===== src/rtl/adc_seq_pkg.sv =====
// adc_seq_pkg: shared state encoding and frame constants
// for the multi-channel ADC scan sequencer.
package adc_seq_pkg;

  typedef enum logic [2:0] {
    S_IDLE,
    S_CS_SETUP,
    S_SHIFT,
    S_CS_HOLD,
    S_GAP
  } state_e;

  localparam logic START_BIT = 1'b1;
  localparam logic SGL_BIT   = 1'b1;

  function automatic int frame_bits(input int addr_w, input int sample_w);
    return 3 + addr_w + sample_w;
  endfunction

endpackage


===== src/rtl/adc_spi_frame.sv =====
// adc_spi_frame: one SPI mode-0 conversion frame with CS setup/hold
// and inter-frame gap; back-to-back frames chain from GAP.
module adc_spi_frame
  import adc_seq_pkg::*;
#(
  parameter int ADDR_W   = 3,
  parameter int SAMPLE_W = 12,
  parameter int CLK_DIV  = 25
) (
  input  logic                clk,
  input  logic                rst_n,
  input  logic                req_i,
  input  logic [ADDR_W-1:0]   addr_i,
  output logic                take_o,
  output logic                done_o,
  output logic [SAMPLE_W-1:0] result_o,
  output logic                busy_o,
  output logic                sclk_o,
  output logic                cs_n_o,
  output logic                mosi_o,
  input  logic                miso_i
);

  localparam int FB    = frame_bits(ADDR_W, SAMPLE_W);
  localparam int BIT_W = $clog2(FB);
  localparam int DIV_W = (CLK_DIV > 1) ? $clog2(CLK_DIV) : 1;

  state_e              state_q, state_d;
  logic [DIV_W-1:0]    div_q, div_d;
  logic [BIT_W-1:0]    bit_q, bit_d;
  logic [FB-1:0]       cmd_q, cmd_d;
  logic [SAMPLE_W-1:0] res_q, res_d;
  logic                sclk_q, sclk_d;
  logic                mosi_q, mosi_d;
  logic                div_end;
  logic [FB-1:0]       cmd_new;

  always_comb begin
    state_d = state_q;
    bit_d   = bit_q;
    cmd_d   = cmd_q;
    res_d   = res_q;
    sclk_d  = sclk_q;
    mosi_d  = mosi_q;
    take_o  = 1'b0;
    done_o  = 1'b0;
    div_end = div_q == DIV_W'(CLK_DIV - 1);
    div_d   = div_end ? '0 : div_q + 1'b1;
    cmd_new = {START_BIT, SGL_BIT, addr_i, {(SAMPLE_W + 1){1'b0}}};
    unique case (state_q)
      S_IDLE: begin
        div_d = '0;
        if (req_i) begin
          take_o  = 1'b1;
          cmd_d   = cmd_new;
          state_d = S_CS_SETUP;
        end
      end
      S_CS_SETUP: begin
        if (div_end) begin
          state_d = S_SHIFT;
          bit_d   = '0;
          mosi_d  = cmd_q[FB-1];
          cmd_d   = cmd_q << 1;
        end
      end
      S_SHIFT: begin
        if (div_end && !sclk_q) begin
          sclk_d = 1'b1;
          res_d  = {res_q[SAMPLE_W-2:0], miso_i};
        end else if (div_end) begin
          sclk_d = 1'b0;
          if (bit_q == BIT_W'(FB - 1)) begin
            state_d = S_CS_HOLD;
            mosi_d  = 1'b0;
          end else begin
            bit_d  = bit_q + 1'b1;
            mosi_d = cmd_q[FB-1];
            cmd_d  = cmd_q << 1;
          end
        end
      end
      S_CS_HOLD: begin
        if (div_end) begin
          done_o  = 1'b1;
          state_d = S_GAP;
        end
      end
      S_GAP: begin
        if (div_end && req_i) begin
          take_o  = 1'b1;
          cmd_d   = cmd_new;
          state_d = S_CS_SETUP;
        end else if (div_end) begin
          state_d = S_IDLE;
        end
      end
      default: state_d = S_IDLE;
    endcase
  end

  always_ff @(posedge clk) begin
    if (!rst_n) begin
      state_q <= S_IDLE;
      div_q   <= '0;
      bit_q   <= '0;
      cmd_q   <= '0;
      res_q   <= '0;
      sclk_q  <= 1'b0;
      mosi_q  <= 1'b0;
    end else begin
      state_q <= state_d;
      div_q   <= div_d;
      bit_q   <= bit_d;
      cmd_q   <= cmd_d;
      res_q   <= res_d;
      sclk_q  <= sclk_d;
      mosi_q  <= mosi_d;
    end
  end

  assign result_o = res_q;
  assign busy_o   = state_q != S_IDLE;
  assign sclk_o   = sclk_q;
  assign mosi_o   = mosi_q;
  assign cs_n_o   = !(state_q inside {S_CS_SETUP, S_SHIFT, S_CS_HOLD});

endmodule


===== src/rtl/adc_scan_sequencer.sv =====
// adc_scan_sequencer: periodic masked scan of an MCP3208-class SPI ADC.
// ADC_TEST_PATTERN_EN adds test_mode_i, replacing results with per-channel ramps.
module adc_scan_sequencer
  import adc_seq_pkg::*;
#(
  parameter int NUM_CH        = 4,
  parameter int ADDR_W        = 3,
  parameter int SAMPLE_W      = 12,
  parameter int CLK_DIV       = 25,
  parameter int SAMPLE_PERIOD = 50000,
  localparam int CH_W = (NUM_CH > 1) ? $clog2(NUM_CH) : 1
) (
  input  logic                clk,
  input  logic                rst_n,
  input  logic                en_i,
  input  logic [NUM_CH-1:0]   ch_mask_i,
`ifdef ADC_TEST_PATTERN_EN
  input  logic                test_mode_i,
`endif
  output logic                adc_sclk_o,
  output logic                adc_cs_n_o,
  output logic                adc_mosi_o,
  input  logic                adc_miso_i,
  output logic [SAMPLE_W-1:0] sample_o,
  output logic [CH_W-1:0]     sample_ch_o,
  output logic                sample_valid_o,
  input  logic                sample_ready_i,
  output logic                busy_o,
  output logic                overrun_o,
  output logic                scan_late_o
);

  localparam int CNT_W = (SAMPLE_PERIOD > 1) ? $clog2(SAMPLE_PERIOD) : 1;

  logic [CNT_W-1:0]    cnt_q, cnt_d;
  logic                tick_q, tick_d;
  logic [NUM_CH-1:0]   pend_q, pend_d, pend_cur;
  logic [CH_W-1:0]     cur_ch_q, cur_ch_d, nxt_ch;
  logic [SAMPLE_W-1:0] sample_q, sample_d, frame_res, res_sel;
  logic [CH_W-1:0]     sch_q, sch_d;
  logic                valid_q, valid_d;
  logic                ovr_q, ovr_d;
  logic                late_q, late_d;
  logic                busy, req, take, done, scan_go, load;
  logic [ADDR_W-1:0]   addr;

  function automatic logic [CH_W-1:0] low_idx(input logic [NUM_CH-1:0] m);
    logic [CH_W-1:0] idx;
    idx = '0;
    for (int i = NUM_CH - 1; i >= 0; i--) begin
      if (m[i]) idx = CH_W'(i);
    end
    return idx;
  endfunction

  always_comb begin
    cnt_d  = '0;
    tick_d = 1'b0;
    if (en_i) begin
      tick_d = cnt_q == CNT_W'(SAMPLE_PERIOD - 1);
      cnt_d  = tick_d ? '0 : cnt_q + 1'b1;
    end
    // A fresh tick feeds the frame engine the same cycle it is seen.
    scan_go  = tick_q && en_i && !busy && (|ch_mask_i);
    pend_cur = scan_go ? ch_mask_i : pend_q;
    nxt_ch   = low_idx(pend_cur);
    addr     = ADDR_W'(nxt_ch);
    req      = en_i && (|pend_cur);
    pend_d   = en_i ? pend_cur : '0;
    cur_ch_d = cur_ch_q;
    if (take) begin
      pend_d[nxt_ch] = 1'b0;
      cur_ch_d       = nxt_ch;
    end
    late_d   = tick_q && busy;
    load     = done && (!valid_q || sample_ready_i);
    sample_d = sample_q;
    sch_d    = sch_q;
    valid_d  = valid_q;
    ovr_d    = 1'b0;
    if (load) begin
      sample_d = res_sel;
      sch_d    = cur_ch_q;
      valid_d  = 1'b1;
    end else if (done) begin
      ovr_d = 1'b1;
    end else if (valid_q && sample_ready_i) begin
      valid_d = 1'b0;
    end
  end

  always_ff @(posedge clk) begin
    if (!rst_n) begin
      cnt_q    <= '0;
      tick_q   <= 1'b0;
      pend_q   <= '0;
      cur_ch_q <= '0;
      sample_q <= '0;
      sch_q    <= '0;
      valid_q  <= 1'b0;
      ovr_q    <= 1'b0;
      late_q   <= 1'b0;
    end else begin
      cnt_q    <= cnt_d;
      tick_q   <= tick_d;
      pend_q   <= pend_d;
      cur_ch_q <= cur_ch_d;
      sample_q <= sample_d;
      sch_q    <= sch_d;
      valid_q  <= valid_d;
      ovr_q    <= ovr_d;
      late_q   <= late_d;
    end
  end

`ifdef ADC_TEST_PATTERN_EN
  logic [SAMPLE_W-1:0] ramp_q [NUM_CH];

  always_ff @(posedge clk) begin
    if (!rst_n) begin
      for (int i = 0; i < NUM_CH; i++) ramp_q[i] <= '0;
    end else if (load && test_mode_i) begin
      ramp_q[cur_ch_q] <= ramp_q[cur_ch_q] + 1'b1;
    end
  end

  assign res_sel = test_mode_i ? ramp_q[cur_ch_q] : frame_res;
`else
  assign res_sel = frame_res;
`endif

  adc_spi_frame #(
    .ADDR_W  (ADDR_W),
    .SAMPLE_W(SAMPLE_W),
    .CLK_DIV (CLK_DIV)
  ) u_frame (
    .clk     (clk),
    .rst_n   (rst_n),
    .req_i   (req),
    .addr_i  (addr),
    .take_o  (take),
    .done_o  (done),
    .result_o(frame_res),
    .busy_o  (busy),
    .sclk_o  (adc_sclk_o),
    .cs_n_o  (adc_cs_n_o),
    .mosi_o  (adc_mosi_o),
    .miso_i  (adc_miso_i)
  );

  assign sample_o       = sample_q;
  assign sample_ch_o    = sch_q;
  assign sample_valid_o = valid_q;
  assign busy_o         = busy;
  assign overrun_o      = ovr_q;
  assign scan_late_o    = late_q;

endmodule


===== config.mk =====
export PLATFORM = asap7
export DESIGN_NAME = adc_scan_sequencer
export DESIGN_NICKNAME = d
export VERILOG_FILES = /design/src/rtl/adc_seq_pkg.sv /design/src/rtl/adc_spi_frame.sv /design/src/rtl/adc_scan_sequencer.sv
export SDC_FILE = /design/constraint.sdc
export NUM_CORES = 1
export LEC_CHECK = 0
export ABC_AREA = 1
export ABC_CLOCK_PERIOD_IN_PS = 600
export BUFFER_PORTS_ARGS = -buffer_cell BUFx2_ASAP7_75t_R
export CAP_MARGIN = 40
export CORE_ASPECT_RATIO = 0.75
export CORE_UTILIZATION = 45
export CORNER = WC
export CTS_CLUSTER_SIZE = 10
export DETAILED_ROUTE_END_ITERATION = 12
export PLACE_DENSITY = 0.66
export SYNTH_ARGS = -nofsm -noshare
export SYNTH_HDL_FRONTEND = slang
export SYNTH_SLANG_ARGS = --single-unit
export TNS_END_PERCENT = 10

===== constraint.sdc =====
# times in ps, capacitances in fF
create_clock -name clk -period 600 [get_ports clk]
set_input_delay 120 -clock clk [delete_from_list [all_inputs] [get_ports clk]]
set_output_delay 120 -clock clk [all_outputs]
set_load 2 [all_outputs]

==> flow_metrics.py, run 1 <==
metrics = {
    "layout": {
        "diodes": 0,
        "drive_gt1_share_pct": 26.05,
        "layout.nets": 457,
        "final_common_cell": "INVx1",
        "area_growth_pct": 8.531,
        "fin_cells": 521,
        "layout_common_cells": "73 x INVx1, 72 x DFFHQNx1, 49 x NAND2x1",
        "finish.instance_area_sq_um": 57.31,
    },
    "clock_tree": {
        "clock_path_buffers": 2,
        "clock_latency_ps": 93,
        "cts_tree": "built",
        "cts_buffers": 9,
        "ctsHtreeMaxLevel": 3,
        "clk_pin_slew_ps": 37,
        "cts-root-buf": "BUFx4",
        "clock_sinks": 72,
        "hold_buffers": 0,
        "ctsResizeCount": 0,
        "postCtsSetupBuffers": 0,
    },
    "status": {
        "outcome": "finished clean",
    },
    "timing": {
        "clock_skew_ps": 6.116,
        "fin_tns_setup_ps": 0,
        "period_share_pct": 91.13,
        "relSlewSlack_pct": 44.84,
        "max_freq_ghz": 1.829,
        "worst_hold_slack_ps": 72.28,
        "finalSetupViolations": 0,
        "hold_viol_final": 0,
        "rsz0062_at_grt": "false",
        "layout_min_cycle_time_ps": 546.8,
        "finalMaxSlewViolations": 0,
        "tightest_slew_ps": 176.5,
    },
    "drt": {
        "ant_nets": 0,
        "vias_per_cell": 6.190,
        "routedWlPerCell_um": 1.474,
        "drt_wl_total_um": 768,
        "dr.pass1.iters": 2,
        "vias": 3225,
        "post-route-drc-count": 0,
        "drt_iter0_markers": 67,
    },
    "global_routing": {
        "grt_pass1_vias": 2936,
        "grt_max_degree": 29,
        "grt_pass1_wl_um": 1293,
        "gr-total-overflow": 0,
        "grt_usage_pct": 6.119,
    },
    "placed_design": {
        "placed_cells": 505,
        "hpwl_um": 582.5,
        "io_buffers": 29,
        "gp_congestion": 0.5326,
        "place_area_sq_um": 55.00,
    },
    "critical_path": {
        "critPathArrivalTime_ps": 617,
        "crit_required_ps": 670,
        "cp-start-kind": "register",
        "path_max_fanout": 7,
        "end_kind": "register",
        "worstSetupPathType": "reg -> reg",
    },
    "power": {
        "cellPowerDensity_mw_per_mm2": 4793,
        "ir_drop_v": 0.001983,
        "leakagePower_nw": 733.5,
    },
    "floorplanning": {
        "ios": 30,
        "initial_utilization_pct": 46.12,
        "die_x_um": 14.51,
        "rows": 34,
        "fp.dieH_um": 11.38,
        "core_area_sq_um": 114.5,
        "die_area_sq_um": 165.1,
    },
    "synth": {
        "async_reset_ff_share_pct": 0,
        "synth_cells": 431,
        "avgSynthCellArea_sq_um": 0.1225,
        "ys_top_cells_by_area": "DFFHQNx1 40%, NAND2x1 8.1%, INVx1 6.0%",
        "synth_ff_type": "DFFHQNx1",
        "ys_seq_elements": 72,
        "yosys.area.top_type": "DFFHQNx1",
        "yosysTopAreaCellShare_pct": 39.76,
        "synth_area_sq_um": 52.81,
        "synth_cell_types": 29,
        "ys_warn_count": 1,
        "syn-num-nets": 440,
        "ys_seq_area_share_pct": 39.76,
    },
    "run": {
        "cap_violations": 0,
    },
    "hold_path": {
        "worstHoldPathType": "in -> reg",
    },
}
## cells in the mapped netlist, types with 2 or more instances
cell type / instances
AND2x2: 11
AND3x1: 27
AND4x1: 3
AO21x1: 20
AOI21x1: 26
BUFx2: 21
BUFx3: 6
BUFx6f: 2
DFFHQNx1: 72
INVx1: 73
INVx2: 3
NAND2x1: 49
NAND2x2: 5
NAND3x1: 8
NOR2x1: 32
NOR2x2: 7
OA211x2: 19
OA21x2: 16
OAI21x1: 19
OR3x1: 2
OR4x1: 2
## worst paths after layout
check                        from                   end  slack, ps  depth (start not counted)
max            u_frame.state_q[2]           cur_ch_q[0]         53                         11
min                sample_ready_i             overrun_o         72                          3
max reg2reg    u_frame.state_q[2]           cur_ch_q[0]         53                         11
min reg2reg  u_frame.result_o[11]  u_frame.result_o[11]         82                          1
## metal layers
| layer | GRT usage, % | share of wire (%) | vias to the layer above | routed length, um |
|---|---|---|---|---|
| M7 | 0 | 0 | - | 0 |
| M6 | 0 | 0 | 0 | 0 |
| M5 | 1.676 | 2.2 | 0 | 17 |
| M4 | 2.924 | 7.3 | 20 | 56 |
| M3 | 10.03 | 41 | 88 | 316 |
| M2 | 15.48 | 49 | 1721 | 378 |
| M1 | - | - | 1396 | - |
## cells by family after synthesis
kind of cell	after synthesis	share of synthesized area (%)
AO/OA/AOI/OAI	101	20.87
XOR/XNOR	1	0.3037
AND/OR/NAND/NOR	150	27.91
flip-flops	72	39.76
buffers and inverters	107	11.15
## flip-flops by register name, indices dropped and copies added (netlist names)
| register | cells |
|---|---|
| cur_ch_q | 2 |
| u_frame.sclk_o | 1 |
| u_frame.state_q | 3 |
| u_frame.result_o | 12 |
| pend_q | 4 |
| sample_valid_o | 1 |
| u_frame.cmd_q | 5 |
| u_frame.div_q | 5 |
| cnt_q | 16 |
| u_frame.bit_q | 5 |
| tick_q | 1 |
| overrun_o | 1 |
| scan_late_o | 1 |
| sample_ch_o | 2 |
| sample_o | 12 |
| u_frame.mosi_o | 1 |
## cell type report
| type | count | area, sq um |
|---|---|---|
| fill | 580 | 57.20 |
| multi-input combinational | 252 | 25.92 |
| sequential | 72 | 21.00 |
| inverter | 78 | 3.543 |
| timing repair buffer | 35 | 2.552 |
| tap | 68 | 1.983 |
| clock buffer | 13 | 1.793 |
| clock inverter | 3 | 0.5249 |
## critical path, stage by stage, from the launching register on
cell      delay [ps]
DFFHQNx1         131
INVx2             45
NOR2x2            35
NAND2x2           39
OAI21x1           23
NAND2x1           36
NOR2x1            29
AOI21x1           42
NAND2x1           45
OR2x2             51
OA21x2            32
NOR2x2            14
## per-stage QoR
step	util [%]	setup WS [ps]	power [mW]
2_1_floorplan	-	78.44	0.1796
3_3_place_gp	48.03	37.49	0.1899
3_5_place_dp	48.03	30.55	0.1903
4_1_cts	50.05	51.13	0.2763
5_1_grt	50.05	29.33	0.2832
6_report	50.05	53.23	0.2747
## power by group
part	internal [mW]	switching, mW	total [mW]	leakage, nW
combinational	0.0227	0.0398	0.0630	514
sequential	0.118	0.00432	0.122	182
clock	0.0470	0.0422	0.0893	38.2
(Power assumes the default switching activity.)
==> run 2, diff against run 1 <==
- ABC_AREA: 1 -> not set
- PLACE_DENSITY: 0.66 -> 0.67
==> run 2 against run 1 <==
Power shrank 30%. Worst hold slack lost 5.5 ps. Synthesized cell count shrank 4.6%. Area after synthesis shrank 3.6%. Clock power shrank 14%. Die area shrank 3.0%. Sequential power shrank 8%.
==> flow_metrics.py, run 2 <==
metrics = {
    "status": {
        "outcome": "finished clean",
    },
    "critical_path": {
        "end_kind": "register",
        "path_max_fanout": 5,
        "crit_cells": 6,
        "cpMaxStageDelayCell": "DFFHQNx1",
        "cp-start-kind": "register",
        "max_stage_delay_ps": 103,
        "worstSetupPathType": "reg -> reg",
        "crit_family": "simple AND/OR/NAND/NOR gates",
        "crit_chain": "OR5x1 > OR3x1 > OR5x1 > OR3x1 > XOR2x2 > AND2x4",
        "worst-path-buf-inv": 0,
        "reg2regPathDepth": 6,
        "crit_required_ps": 671,
        "critPathArrivalTime_ps": 588,
    },
    "layout": {
        "top_register": "cnt_q",
        "post-route-util_pct": 49.07,
        "layout_common_cells": "72 x DFFHQNx1, 53 x NAND2x1, 50 x INVx1",
        "finish.instance_area_sq_um": 53.36,
        "final_common_cell": "DFFHQNx1",
        "drive_gt1_share_pct": 31.07,
        "largest_register_ffs": 16,
        "diodes": 0,
        "area_growth_pct": 4.812,
        "fin_cells": 478,
        "layout.nets": 416,
    },
    "clock_tree": {
        "clk_pin_slew_ps": 33,
        "clock_sinks": 72,
        "cts_buffers": 9,
        "postCtsSetupBuffers": 0,
        "ctsHtreeMaxLevel": 3,
        "clock_path_buffers": 2,
        "hold_buffers": 0,
        "clock_latency_ps": 91,
        "cts_tree": "built",
        "cts-root-buf": "BUFx4",
        "ctsResizeCount": 0,
    },
    "global_routing": {
        "grt_pass1_vias": 2772,
        "grt_pass1_wl_um": 1244,
        "grt_usage_pct": 5.898,
        "grt_max_degree": 54,
        "gr-total-overflow": 0,
    },
    "timing": {
        "period_share_pct": 86.15,
        "fin_tns_setup_ps": 0,
        "layout_min_cycle_time_ps": 516.9,
        "rsz0062_at_grt": "false",
        "finalMaxSlewViolations": 0,
        "worst_slack_ps": 83.09,
        "hold_viol_final": 0,
        "clock_skew_ps": 5.902,
        "worst_hold_slack_ps": 66.73,
        "finalSetupViolations": 0,
        "relSlewSlack_pct": 41.16,
        "max_freq_ghz": 1.935,
        "tightest_slew_ps": 188.3,
    },
    "floorplanning": {
        "rows": 33,
        "die_x_um": 14.28,
        "fp.dieH_um": 11.21,
        "core_area_sq_um": 108.7,
        "initial_utilization_pct": 46.82,
        "die_area_sq_um": 160.1,
        "ios": 30,
    },
    "drt": {
        "post-route-drc-count": 0,
        "vias_per_cell": 6.684,
        "drt_wl_total_um": 763,
        "drt_iter0_markers": 102,
        "ant_nets": 0,
        "vias": 3195,
        "routedWlPerCell_um": 1.596,
        "dr.pass1.iters": 4,
    },
    "placed_design": {
        "io_buffers": 29,
        "place_area_sq_um": 51.58,
        "hpwl_um": 546.1,
        "gp_congestion": 0.5485,
        "preCtsSetupSlack_ps": 84.52,
        "placed_cells": 462,
    },
    "synth": {
        "synth_ff_type": "DFFHQNx1",
        "ys_warn_count": 1,
        "yosys.area.top_type": "DFFHQNx1",
        "ys_seq_area_share_pct": 41.24,
        "async_reset_ff_share_pct": 0,
        "ys_seq_elements": 72,
        "synth_cells": 411,
        "ys_top_cells_by_area": "DFFHQNx1 41%, NAND2x1 9.1%, OA211x2 7.6%",
        "synth_cell_types": 31,
        "synth_area_sq_um": 50.91,
        "yosysTopAreaCellShare_pct": 41.24,
        "synth_common_cells": "72 x DFFHQNx1, 53 x NAND2x1, 50 x INVx1",
        "syn-num-nets": 420,
        "yosysMostFrequentCell": "DFFHQNx1",
        "avgSynthCellArea_sq_um": 0.1239,
    },
    "power": {
        "cellPowerDensity_mw_per_mm2": 3615,
        "ir_drop_v": 0.001053,
        "leakagePower_nw": 718.4,
        "finalPower_uw": 192.9,
    },
    "run": {
        "cap_violations": 0,
    },
    "hold_path": {
        "whs_path_depth": 3,
        "worstHoldPathType": "in -> reg",
    },
}
run 2: final timing paths:
path	slack [ps]	endpoint	from
hold reg to reg	87	scan_late_o	tick_q
setup reg to reg	83	cnt_q[14]	cnt_q[3]
setup / recovery	83	cnt_q[14]	cnt_q[3]
hold / removal	67	overrun_o	sample_ready_i
run 2: layer usage:
| metal | wire, um | global-route usage, % | part of all wire (%) |
|---|---|---|---|
| M5 | 19 | 1.780 | 2.5 |
| M4 | 48 | 2.398 | 6.3 |
| M6 | 0 | 0 | 0 |
| M7 | 0 | 0 | 0 |
| M2 | 368 | 14.60 | 48 |
| M3 | 327 | 10.17 | 43 |
run 2: report_power, final:
part / switching (mW) / internal [mW] / leakage [nW]
Clock: 0.0370 / 0.0397 / 30.1
Sequential: 0.000207 / 0.112 / 180
Combinational: 0.00248 / 0.00126 / 508
run 2: logic make-up after synthesis:
| family | count (synthesis) | synth area share [%] |
|---|---|---|
| and+or+nand+nor | 158 | 28.87 |
| xor gates and xnor gates | 4 | 1.260 |
| DFF | 72 | 41.24 |
| buffers and inverters | 99 | 11.66 |
| AOI/OAI and AO/OA | 78 | 16.98 |
run 2: area by class of cell:
| type | count | area, sq um |
|---|---|---|
| fillers | 567 | 55.37 |
| multi-input cells | 240 | 23.98 |
| flip-flops and latches | 72 | 21.00 |
| repair buffers | 34 | 2.493 |
| inverters | 50 | 2.187 |
| well taps | 66 | 1.925 |
| clock buffers | 15 | 1.706 |
| clock inverters | 1 | 0.07290 |
run 2: tightest hold or removal path: stages:
cell and delay, ps:
BUFx2 21, NOR2x1 14, AND3x1 26
==> run 3, diff against run 2 <==
- CORE_UTILIZATION: 45 -> 30
- PLACE_DENSITY: 0.67 -> 0.5
- SKIP_LAST_GASP: not set -> 1
==> run 3 against run 2 <==
Register-to-register slack got worse by 2 ps. Cell area is 0.93% higher. Power grew 2.6%. Sequential share of layout area fell by 0.36 points. Final cell count up 3.1%. Largest cell class unchanged.
==> flow_metrics.py, run 3 (same netlist as run 2, synthesis figures left out) <==
metrics = {
    "critical_path": {
        "crit_chain": "AND2x2 > NAND2x1 > BUFx2",
        "cpMaxStageDelayCell": "DFFHQNx1",
        "crit_family": "flip-flops",
        "worst-path-buf-inv": 1,
        "end_kind": "output port",
        "path_max_fanout": 11,
        "cp-start-kind": "register",
        "r2r_slack_ps": 81,
        "critPathArrivalTime_ps": 406,
        "worstSetupPathType": "reg -> out",
        "max_stage_delay_ps": 132,
        "crit_required_ps": 480,
    },
    "timing": {
        "relSlewSlack_pct": 43.24,
        "fin_tns_setup_ps": 0,
        "clock_skew_ps": 6.471,
        "max_freq_ghz": 1.902,
        "finalSetupViolations": 0,
        "tightest_slew_ps": 181.6,
        "finalMaxSlewViolations": 0,
        "layout_min_cycle_time_ps": 525.9,
        "period_share_pct": 87.65,
        "hold_viol_final": 0,
        "rsz0062_at_grt": "false",
    },
    "clock_tree": {
        "ctsHtreeMaxLevel": 3,
        "hold_buffers": 0,
        "clock_sinks": 72,
        "postCtsSetupBuffers": 0,
        "cts_buffers": 9,
        "cts-root-buf": "BUFx4",
        "ctsResizeCount": 0,
        "clock_latency_ps": 92,
        "cts_tree": "built",
        "clk_pin_slew_ps": 35,
        "clock_path_buffers": 2,
    },
    "floorplanning": {
        "die_x_um": 17.04,
        "ios": 30,
        "fp.dieH_um": 13.28,
        "rows": 41,
        "die_area_sq_um": 226.4,
        "core_area_sq_um": 166.2,
        "initial_utilization_pct": 30.64,
    },
    "status": {
        "outcome": "finished clean",
    },
    "drt": {
        "drt_iter0_markers": 102,
        "route.m3.wl_um": 367,
        "wl_m4_um": 46,
        "m2_length_um": 397,
        "vias_per_cell": 6.507,
        "vias": 3208,
        "ant_nets": 0,
        "routedWlPerCell_um": 1.706,
        "post-route-drc-count": 0,
        "drt_wl_total_um": 841,
        "dr.pass1.iters": 4,
    },
    "hold_path": {
        "worstHoldPathType": "in -> reg",
    },
    "layout": {
        "largest_register_ffs": 16,
        "final_common_cell": "DFFHQNx1",
        "layout_common_cells": "72 x DFFHQNx1, 53 x NAND2x1, 50 x INVx1",
        "finish.instance_area_sq_um": 53.86,
        "diodes": 0,
        "drive_gt1_share_pct": 30.90,
        "area_growth_pct": 5.785,
        "top_register": "cnt_q",
        "fill_cells": 788,
        "layout.nets": 415,
    },
    "global_routing": {
        "grt_pass1_wl_um": 1369,
        "grt_usage_pct": 4.721,
        "gr-total-overflow": 0,
        "grt_max_degree": 32,
        "grt_pass1_vias": 3033,
    },
    "power": {
        "cellPowerDensity_mw_per_mm2": 3674,
        "leakagePower_nw": 719.2,
        "finalPower_uw": 197.9,
        "ir_drop_v": 0.001516,
    },
    "placed_design": {
        "hpwl_um": 579.4,
        "gp_congestion": 0.5318,
        "place_area_sq_um": 51.98,
        "io_buffers": 29,
    },
    "run": {
        "cap_violations": 0,
    },
}
run 3: changes by cell type in the layout (fill, tap and decap cells not counted), sizes merged:
cell,previous run,this run
BUF,49,48
run 3: final timing paths:
check	start	end	depth (start not counted)
max reg2reg	cnt_q[3]	cnt_q[14]	6
min reg2reg	tick_q	scan_late_o	2
max	u_frame.state_q[1]	busy_o	3
min	sample_ready_i	overrun_o	3
run 3: power by group:
part | switching, mW | internal (mW) | leakage (nW) | total (mW)
Sequential | 0.000206 | 0.111 | 180 | 0.112
Clock | 0.0385 | 0.0432 | 32.4 | 0.0817
Combinational | 0.00256 | 0.00126 | 506 | 0.00432
run 3: layout make-up:
cell class	instances	area [sq um]	area share [%]
clock buffer	15	1.808	3.357
clock inverter	1	0.07290	0.1354
multi-input combinational	240	23.98	44.53
sequential	72	21.00	38.98
timing repair buffer	33	2.420	4.494
tap	82	2.391	4.440
inverter	50	2.187	4.061
run 3: worst register-to-register path: cells and delay by family, from the launching register on:
family	cells	stage delay (ps)
XOR/XNOR	1	59
AND/OR/NAND/NOR	5	338
flip-flops	1	103
run 3: through the flow:
step	cells	hold WS (ps)	util, %	setup WS (ps)
global route	493	58.52	32.41	54.07
floorplan	411	87.82	-	101.1
finish	493	65.46	32.41	74.13
detailed placement	477	95.79	31.28	80.29
CTS	493	61.28	32.41	69.95
global placement	477	98.87	31.28	88.41
run 3: layer usage:
metal | GRT usage (%) | vias up | share of wire [%]
M1 | - | 1342 | -
M2 | 11.34 | 1723 | 47
M3 | 8.180 | 113 | 44
M4 | 1.998 | 30 | 5.5
M5 | 1.911 | 0 | 3.6
M6 | 0 | 0 | 0
M7 | 0 | - | 0
